[src/rtl/mix_column.sv]
// AES MixColumns round stage: multiplies each column of the ShiftRows-permuted
// state by the fixed GF(2^8) matrix and registers the 16-byte result.
module mix_column (
    input  logic       clk,
    input  logic       rst_n,
    input  logic [7:0] r11,
    input  logic [7:0] r12,
    input  logic [7:0] r13,
    input  logic [7:0] r14,
    input  logic [7:0] r21,
    input  logic [7:0] r22,
    input  logic [7:0] r23,
    input  logic [7:0] r24,
    input  logic [7:0] r31,
    input  logic [7:0] r32,
    input  logic [7:0] r33,
    input  logic [7:0] r34,
    input  logic [7:0] r41,
    input  logic [7:0] r42,
    input  logic [7:0] r43,
    input  logic [7:0] r44,
    output logic [7:0] c1,
    output logic [7:0] c2,
    output logic [7:0] c3,
    output logic [7:0] c4,
    output logic [7:0] c5,
    output logic [7:0] c6,
    output logic [7:0] c7,
    output logic [7:0] c8,
    output logic [7:0] c9,
    output logic [7:0] c10,
    output logic [7:0] c11,
    output logic [7:0] c12,
    output logic [7:0] c13,
    output logic [7:0] c14,
    output logic [7:0] c15,
    output logic [7:0] c16
);

    // Multiply by x in GF(2^8), reducing modulo x^8+x^4+x^3+x+1.
    function automatic logic [7:0] xtime(input logic [7:0] x);
        return {x[6:0], 1'b0} ^ (x[7] ? 8'h1b : 8'h00);
    endfunction

    // col[j][i] = row i, column j of the input state
    logic [7:0] col [4][4];
    logic [7:0] res_d [16];
    logic [7:0] res_q [16];

    // Gather the input state column by column
    always_comb begin
        col[0][0] = r11; col[0][1] = r21; col[0][2] = r31; col[0][3] = r41;
        col[1][0] = r12; col[1][1] = r22; col[1][2] = r32; col[1][3] = r42;
        col[2][0] = r13; col[2][1] = r23; col[2][2] = r33; col[2][3] = r43;
        col[3][0] = r14; col[3][1] = r24; col[3][2] = r34; col[3][3] = r44;
    end

    // Mix all four columns in parallel; 3*x is formed as 2*x ^ x
    always_comb begin
        for (int j = 0; j < 4; j++) begin
            res_d[4*j+0] = xtime(col[j][0]) ^ xtime(col[j][1]) ^ col[j][1]
                         ^ col[j][2] ^ col[j][3];
            res_d[4*j+1] = col[j][0] ^ xtime(col[j][1]) ^ xtime(col[j][2])
                         ^ col[j][2] ^ col[j][3];
            res_d[4*j+2] = col[j][0] ^ col[j][1] ^ xtime(col[j][2])
                         ^ xtime(col[j][3]) ^ col[j][3];
            res_d[4*j+3] = xtime(col[j][0]) ^ col[j][0] ^ col[j][1]
                         ^ col[j][2] ^ xtime(col[j][3]);
        end
    end

    // Single result register bank, cleared asynchronously
    always_ff @(posedge clk or negedge rst_n) begin
        if (!rst_n) begin
            for (int k = 0; k < 16; k++) res_q[k] <= 8'h00;
        end else begin
            for (int k = 0; k < 16; k++) res_q[k] <= res_d[k];
        end
    end

    // Column-major output mapping
    always_comb begin
        c1  = res_q[0];  c2  = res_q[1];  c3  = res_q[2];  c4  = res_q[3];
        c5  = res_q[4];  c6  = res_q[5];  c7  = res_q[6];  c8  = res_q[7];
        c9  = res_q[8];  c10 = res_q[9];  c11 = res_q[10]; c12 = res_q[11];
        c13 = res_q[12]; c14 = res_q[13]; c15 = res_q[14]; c16 = res_q[15];
    end

endmodule

[config.mk]
export PLATFORM = asap7
export DESIGN_NAME = mix_column
export DESIGN_NICKNAME = d
export VERILOG_FILES = /design/src/rtl/mix_column.sv
export SDC_FILE = /design/constraint.sdc
export NUM_CORES = 1
export LEC_CHECK = 0
export ABC_AREA = 1
export BUFFER_PORTS_ARGS = -buffer_cell BUFx2_ASAP7_75t_R
export CAP_MARGIN = 20
export CORE_MARGIN = 1
export CORE_UTILIZATION = 54
export CORNER = BC
export DETAILED_ROUTE_END_ITERATION = 10
export HOLD_SLACK_MARGIN = 2.0
export PLACE_DENSITY = 0.85
export SLEW_MARGIN = 15
export SYNTH_ARGS = -nofsm -noshare
export SYNTH_HDL_FRONTEND = slang
export SYNTH_SLANG_ARGS = --single-unit
export TNS_END_PERCENT = 20
[constraint.sdc]
# times in ps, capacitances in fF
create_clock -name clk -period 140 [get_ports clk]
set_input_delay 14 -clock clk [delete_from_list [all_inputs] [get_ports clk]]
set_output_delay 14 -clock clk [all_outputs]
set_load 2 [all_outputs]
Word level (Yosys, flattened, before mapping)
Index checks and enable logic that the tools add are counted.
{"block": "totals", "out_inout_bits": 128, "register_bits": 128, "in_bits": 130, "elab_cells": 112}
{"block": "op_classes", "bitwise_logic": 80, "muxes": 16}
{"operator": "XOR 8 bit", "count": 64}
{"operator": "XOR 8 x 5 -> 8 bit", "count": 16}
{"operator": "two-way mux 5 bit", "count": 16}

Depth between registers and ports, before layout
Gate-level depths: netlist of the first run.
{"block": "depth", "depth_word": 6, "depth_mapped": 4, "mapped_depth_nobuf": 3}

Worst setup path after synthesis of the first run
Ideal clock, no wire load.
{"block": "synth_path", "path_type": "input port to flip-flop", "from": "input r22[7]", "to": "register res_q, in the netlist c5[7]", "setup_time_ps": 14.7, "cell_stages": 4, "arrival_ps": 94.7, "required_time_ps": 125.3, "slack_ps": 30.6, "path_buffers": 1, "cell_sequence": "BUFx6f -> XOR2x2 -> XOR2x1 -> XOR2x2"}
{"element": "from (decl)", "line_no": "11", "source": "input logic [7:0] r22,"}
{"element": "to (decl)", "line_no": "48", "source": "logic [7:0] res_q [16];"}

Final worst setup path of the first run
{"block": "layout_path", "from": "register res_q, in the netlist c7[3]", "to": "output c7[3]"}
{"element": "to (decl)", "line_no": "28", "source": "output logic [7:0] c7,"}
No word-level cell between the ends.

==> results_dict.tcl, run 1 <==
set metrics [dict create \
    grt_pass1_wl_mm 4.589 \
    crit_end "c7[3]" \
    final_common_cell "BUFx2" \
    synth_cell_type_count 8 \
    rsz0062_at_grt "yes" \
    multi_input_area_um2 77.19 \
    num_vias 9114 \
    required_ps 126 \
    path_delay_family "flip-flops" \
    final_core_util 0.7926 \
    irDropWorstVdd_uv 18400 \
    gp_congestion 0.5951 \
    ys.warnings.count 1 \
    start_kind "register" \
    crit_cells 2 \
    seq_area_um2 48.52 \
    antenna_cells 0 \
    grt_pass1_vias 8908 \
    syn_inst 744 \
    setup_viol 7 \
    maxSlewViolCount 0 \
    fill_cells 783 \
    slowest_stage "DFFASRHQNx1" \
    die_width_um 17.72 \
    min_period_ps 142.4 \
    crit_type "register to output pin" \
    worst_slew_pin_slew_ps 72.18 \
    drive_above_1_share 0.6640 \
    cp_max_fo 1 \
    avgSynthCellArea_um2 0.1793 \
    grt_usage 0.1140 \
    grt_max_degree 21 \
    pwr_density_cell_nw_per_um2 36570 \
    grt_overflow_total 0 \
    outcome "finished with violations" \
    hold_path_class "input port to register" \
    arrival_ps 128 \
    synth-seq-cells 128 \
    slowest_delay_ps 42 \
    dieArea_um2 313.8 \
    clk_path_buf_depth 2 \
    wl_per_cell_um 2.008 \
    route.detailed.drc 0 \
    portBuffers 257 \
    end_kind "output pin" \
    path_buf_inv 2 \
    dpl_cell_area_um2 160.0 \
    io_pins 258 \
    final_cell_mix "BUFx2, XOR2x2, INVx1" \
    synthToLayoutAreaGrowth_pct 43.24 \
    finalInstanceArea_um2 191.0 \
    violations "negative setup slack" \
    fin_nets 1600 \
    netlist_area_um2 133.4 \
    whs_ps 4.330 \
    path_cells "INVx1, BUFx3" \
    die_y_um 17.72 \
    yosysSeqAreaShare 0.3638 \
    cts_buffers 17 \
    startpoint "c7[3]" \
    cts.sinks 128 \
    cts_tree "built" \
    clk_pin_slew_ps 12 \
    fin_ws_ps -2.399 \
    max_slew_margin 0.7744 \
    hpwl_mm 2.019 \
    via_per_inst 5.711 \
    p_leak_nw 125.4 \
    start_util 0.5534 \
    drt_iter0_markers 81 \
    hold_viol_final 0 \
    firstDrtPassIters 4 \
    core-area_um2 241.0 \
    placementRows 57 \
    maxCapViolCount 0 \
    wl_mm 3.204 \
    max_freq_mhz 7023 \
    postRouteAntennaNets 0 \
    root_buffer "BUFx4" \
    htree_levels 4 \
    post-route-period-util 1.017 \
]
[repair_timing]
action	CTS	global route
hold buffers	256	75
gates resized for setup	25	96
setup buffers	0	0
setup endpoints to repair	25	121
endpoints found under the hold margin	256	57
[metrics by stage]
step	cells	power [mW]	worst slack [ps]	TNS [ps]
detailed placement	1234	4.777	10.84	0
CTS	1521	6.700	-1.126	-2.648
floorplan	871	3.986	30.64	0
global placement	1234	4.745	13.70	0
global route	1596	7.155	-7.972	-256.6
finish	1596	6.986	-2.399	-6.461
[cell type report]
type,count,share of cell area
Tie cell,128,0.02931
Tap cell,114,0.01740
Sequential cell,128,0.2540
Clock inverter,7,0.003053
Clock buffer,24,0.02389
Timing Repair Buffer,595,0.2387
Multi-Input combinational cell,471,0.4041
Inverter,129,0.02954
[metal layers]
layer	track usage	vias up	routed length, um
M1	-	3250	-
M2	0.2119	4966	915
M3	0.2649	709	1828
M4	0.03458	189	285
M5	0.04095	0	174
M6	0	0	0
M7	0	-	0
[power by group]
part           leakage, nW  internal (mW)  switching [mW]
clock network         4.71          0.926           0.594
registers             15.3           1.86           0.134
logic                  105           2.11            1.36
[how the worst min path moves through the flow]
stage / startpoint / end / cells after the start / slack [ps]
3_3_place_gp: rst_n / c16[2] / 1 / 23
4_1_cts: r22[5] / c5[5] / 3 / -11
3_5_place_dp: rst_n / c16[2] / 1 / 22
5_1_grt: r42[5] / c6[5] / 4 / 2
6_report: r32[0] / c6[0] / 4 / 4
2_1_floorplan: rst_n / c10[0] / 0 / -3
[cells by family (layout without fill, tap and decap cells)]
group | after synthesis | in the layout | share of synthesized area
XOR/XNOR | 471 | 471 | 0.5788
other | 1 | 128 | 0.0003280
flip-flops | 128 | 128 | 0.3638
buffers and inverters | 144 | 755 | 0.05707
[Yosys cell counts]
cell type    count  share of area
XOR2x2         345           0.41
XNOR2x2         13          0.016
INVx1          129          0.042
XOR2x1         113           0.15
TIEHIx1          1        0.00033
BUFx6f          12          0.013
BUFx2            3         0.0016
DFFASRHQNx1    128           0.36
Power figures use the tool's default switching activity.
==> run 2: changes to the inputs <==
--- a/config.mk
+++ b/config.mk
@@ -13,6 +13,7 @@
 export CORNER = BC
 export DETAILED_ROUTE_END_ITERATION = 10
 export HOLD_SLACK_MARGIN = 2.0
+export MAX_ROUTING_LAYER = M5
 export PLACE_DENSITY = 0.85
 export SLEW_MARGIN = 15
 export SYNTH_ARGS = -nofsm -noshare
==> run 2 against run 1 <==
  * Routed wire length is 2.7% higher
  * Critical path depth unchanged
  * First-iteration DRC count rose by 7.4%
  * Clock-buffer cell count grew 3
  * Global-route usage rose by 3.8 points
  * Final cell count up 0.94%
  * Sequential cell count is the same
  * Cell area is 0.81% higher
  * Die area stayed put
  * The flow still finishes with violations (negative setup slack)
  * Highest routed layer unchanged
  * Worst setup slack improved by 0.68 ps
  * Via count is 0.44% higher
  * Sequential share of layout area down 0.20 points
==> results_dict.tcl, run 2 (synthesized netlist as in run 1, its figures left out) <==
set metrics [dict create \
    outcome "finished with violations" \
    violations "negative setup slack" \
    dpl_worst_slack_ps 12.36 \
    intPower_mw 5.034 \
    clk_path_buf_depth 2 \
    cts_tree "built" \
    hpwl_mm 2.021 \
    htree_levels 4 \
    pwr-share-seq 0.280 \
    min_period_ps 141.7 \
    fin_tns_setup_ps -5.376 \
    finalInstanceArea_um2 192.6 \
    drt_iter0_markers 87 \
    max_freq_mhz 7056 \
    end_kind "output pin" \
    firstDrtPassIters 4 \
    pwr_density_cell_nw_per_um2 37020 \
    max_slew_margin 0.7739 \
    arrival_ps 128 \
    hold_viol_final 0 \
    cts.sinks 128 \
    via_per_inst 5.682 \
    hold_path_class "input port to register" \
    root_buffer "BUFx4" \
    irDropWorstVdd_uv 15700 \
    cp_max_fo 1 \
    clk_pin_slew_ps 12 \
    synthToLayoutAreaGrowth_pct 44.40 \
    crit_type "register to output pin" \
    io_pins 258 \
    die_y_um 17.72 \
    maxCapViolCount 0 \
    antenna_cells 0 \
    gp_congestion 0.6492 \
    grt_pass1_wl_mm 4.688 \
    post-route-period-util 1.012 \
    route.detailed.drc 0 \
    cts_buffers 17 \
    postCtsSetupBuffers 0 \
    fin_nets 1614 \
    wl_mm 3.289 \
    rsz0062_at_grt "yes" \
    final_common_cell "BUFx2" \
    placementRows 57 \
    p_leak_nw 126.6 \
    num_vias 9154 \
    switching_share 0.2939 \
    portBuffers 257 \
    drive_above_1_share 0.6673 \
    postRouteAntennaNets 0 \
    maxSlewViolCount 0 \
    dpl_cell_area_um2 160.0 \
    dieArea_um2 313.8 \
    wl_per_cell_um 2.042 \
    final_cell_mix "BUFx2, XOR2x2, INVx1" \
    start_util 0.5534 \
    grt_usage 0.1524 \
    core-area_um2 241.0 \
    required_ps 126 \
    switchingPower_mw 2.096 \
    p_clk_frac 0.229 \
    die_width_um 17.72 \
    fin_ws_ps -1.717 \
    setup_viol 7 \
    grt_overflow_total 0 \
    start_kind "register" \
    combPwrFrac 0.491 \
    worst_slew_pin_slew_ps 72.35 \
    grt_max_degree 21 \
    grt_pass1_vias 8896 \
]
## run 2: changes by cell type in the layout (fill, tap and decap cells not counted), sizes merged
cell / before / now
INV: 136 / 134
BUF: 619 / 636
## run 2: what timing repair did
item                                    CTS  global route
endpoints found under the hold margin   256            63
resized for setup                        25           101
endpoints found under the setup margin   25           126
hold buffers                            255            90
## run 2: final cells by class
| type | count | area, um2 |
|---|---|---|
| inverter | 129 | 5.642 |
| clock buffer | 27 | 5.161 |
| sequential | 128 | 48.52 |
| clock inverter | 5 | 0.4374 |
| timing repair buffer | 609 | 46.70 |
| tap | 114 | 3.324 |
| tie | 128 | 5.599 |
| fill | 790 | 48.43 |
| multi-input combinational | 471 | 77.19 |
## run 2: power groups by stage
stage,combinational (mW),clock [mW],sequential (mW)
after floorplan,1.99,0,2.00
after global placement,2.73,0,2.01
after detailed placement,2.76,0,2.02
after CTS,3.19,1.62,1.99
after global routing,3.61,1.68,2.01
final,3.50,1.63,2.00
## run 2: per-layer routing
layer / up-vias / wire length (um) / part of all wire / GRT usage
M1: 3276 / - / - / -
M2: 5062 / 957 / 0.29 / 0.2189
M3: 616 / 1905 / 0.58 / 0.2748
M4: 200 / 242 / 0.074 / 0.02781
M5: 0 / 184 / 0.056 / 0.04323
M6: 0 / 0 / 0 / -
M7: - / 0 / 0 / -
## run 2: stage by stage
stage	utilization	hold slack, ps	instances	power (mW)
floorplan	-	-2.904	871	3.986
global placement	0.6638	22.63	1234	4.745
detailed placement	0.6638	22.73	1234	4.777
CTS	0.7657	-10.92	1521	6.807
global route	0.7990	2.665	1611	7.303
finish	0.7990	3.635	1611	7.129
## run 2: critical path, stage by stage (launching register included)
cell	delay (ps)
DFFASRHQNx1	43
INVx1	10
BUFx3	14
## run 2: final timing paths
kind                       startpoint     end  cells after the start
setup / recovery                c8[2]   c8[2]                      2
hold / removal                 r33[0]  c12[0]                      5
max in group asynchronous       rst_n   c7[7]                      5
min in group asynchronous       rst_n  c13[4]                      5
==> run 3: changes to the inputs <==
--- a/config.mk
+++ b/config.mk
@@ -9,12 +9,13 @@
 export BUFFER_PORTS_ARGS = -buffer_cell BUFx2_ASAP7_75t_R
 export CAP_MARGIN = 20
 export CORE_MARGIN = 1
-export CORE_UTILIZATION = 54
+export CORE_UTILIZATION = 26
 export CORNER = BC
 export DETAILED_ROUTE_END_ITERATION = 10
 export HOLD_SLACK_MARGIN = 2.0
 export MAX_ROUTING_LAYER = M5
-export PLACE_DENSITY = 0.85
+export PLACE_DENSITY = 0.5
+export SETUP_SLACK_MARGIN = 10.0
 export SLEW_MARGIN = 15
 export SYNTH_ARGS = -nofsm -noshare
 export SYNTH_HDL_FRONTEND = slang
==> run 3 against run 2 <==
  * The run still ends with negative setup slack unresolved
  * Clock-buffer cell count is 8 lower
  * Final cell count rose by 5.2%
  * Non-clock buffer count is 32 higher
  * Critical endpoint is now c11[1]
  * Highest routed layer unchanged
==> results_dict.tcl, run 3 (synthesized netlist as in run 1, its figures left out) <==
set metrics [dict create \
    start_util 0.2636 \
    fin_ws_ps -2.116 \
    maxSlewViolCount 0 \
    path_cells "INVx1, BUFx3" \
    worstHoldPathCells 5 \
    rsz0062_at_grt "yes" \
    final_common_cell "BUFx2" \
    antenna_cells 0 \
    slowest_delay_ps 42 \
    wl_per_cell_um 1.787 \
    maxCapViolCount 0 \
    final_cells 1694 \
    start_kind "register" \
    postRouteAntennaNets 0 \
    via_per_inst 5.154 \
    grt_usage 0.07971 \
    setup_viol 6 \
    worst_slew_pin_slew_ps 86.13 \
    portBuffers 257 \
    hold_viol_final 0 \
    pwr_density_cell_nw_per_um2 37700 \
    p_leak_nw 129.4 \
    firstDrtPassIters 3 \
    fin_tns_setup_ps -7.692 \
    root_buffer "BUFx8" \
    post-route-period-util 1.015 \
    outcome "finished with violations" \
    dpl_worst_slack_ps 11.61 \
    hold_path_class "input port to register" \
    synthToLayoutAreaGrowth_pct 48.17 \
    wl_mm 3.028 \
    max_slew_margin 0.7308 \
    clk_pin_slew_ps 11 \
    slowest_stage "DFFASRHQNx1" \
    clk_path_buf_depth 2 \
    drive_above_1_share 0.6741 \
    die_y_um 24.65 \
    max_freq_mhz 7037 \
    arrival_ps 128 \
    cts_buffers 17 \
    final_cell_mix "BUFx2, XOR2x2, BUFx3" \
    end_kind "output pin" \
    dieArea_um2 607.5 \
    grt_pass1_wl_mm 4.550 \
    num_vias 8731 \
    fin_nets 1646 \
    cp_max_fo 1 \
    drt_iter0_markers 51 \
    required_ps 126 \
    routedLengthm2_mm 1.154 \
    violations "negative setup slack" \
    route.detailed.drc 0 \
    total_power_mw 7.450 \
    htree_levels 4 \
    cts_tree "built" \
    min_period_ps 142.1 \
    top_layer_used "M5" \
    finalInstanceArea_um2 197.6 \
    hpwl_mm 2.323 \
    grt_pass1_vias 8593 \
    cts.sinks 128 \
    irDropWorstVdd_uv 16470 \
    placementRows 83 \
    grt_overflow_total 0 \
    io_pins 258 \
    gp_congestion 0.5709 \
    m4_length_um 203 \
    die_width_um 24.65 \
    dpl_cell_area_um2 161.5 \
    crit_type "register to output pin" \
    core-area_um2 505.8 \
    grt_max_degree 20 \
    postCtsSetupBuffers 0 \
    wl_m3_mm 1.475 \
    post-place-cells 1287 \
]
## run 3: routing by layer
metal	GRT usage	vias to the layer above
M7	-	-
M6	-	0
M5	0.03218	0
M4	0.02492	193
M3	0.1175	411
M2	0.1276	4785
M1	-	3342
## run 3: final timing paths
kind,endpoint,start,slack (ps)
max,c11[1],c11[1],-2
min,c14[4],r24[3],4
max in group asynchronous,c7[5],rst_n,57
min in group asynchronous,c11[2],rst_n,5
## run 3: metrics by stage
step	hold slack, ps	utilization
6_report	3.767	0.3906
5_1_grt	1.795	0.3906
4_1_cts	-15.38	0.3745
3_5_place_dp	24.91	0.3193
3_3_place_gp	23.50	0.3193
2_1_floorplan	-2.904	-
## run 3: area by class of cell
class	instances	area (um2)
clock buffers	19	5.774
clock inverters	12	1.021
fillers	2362	308.2
repair buffers	641	49.02
flip-flops and latches	128	48.52
multi-input cells	471	77.19
tie cells	128	5.599
well taps	166	4.841
inverters	129	5.642
## run 3: critical path: cells and delay by family, from the launching register on
family,cells,cell delay (ps)
DFF,1,42
buffers and inverters,2,26
## run 3: where the power goes
part	leakage, nW	switching, mW	internal (mW)
sequential	15.3	0.134	1.87
clock	6.58	0.725	1.24
combinational	108	1.32	2.17
## run 3: what timing repair did
item,in CTS,in global routing
hold endpoints to repair,256,71
hold buffers,264,112
endpoints found under the setup margin,128,128
gates resized for setup,128,0
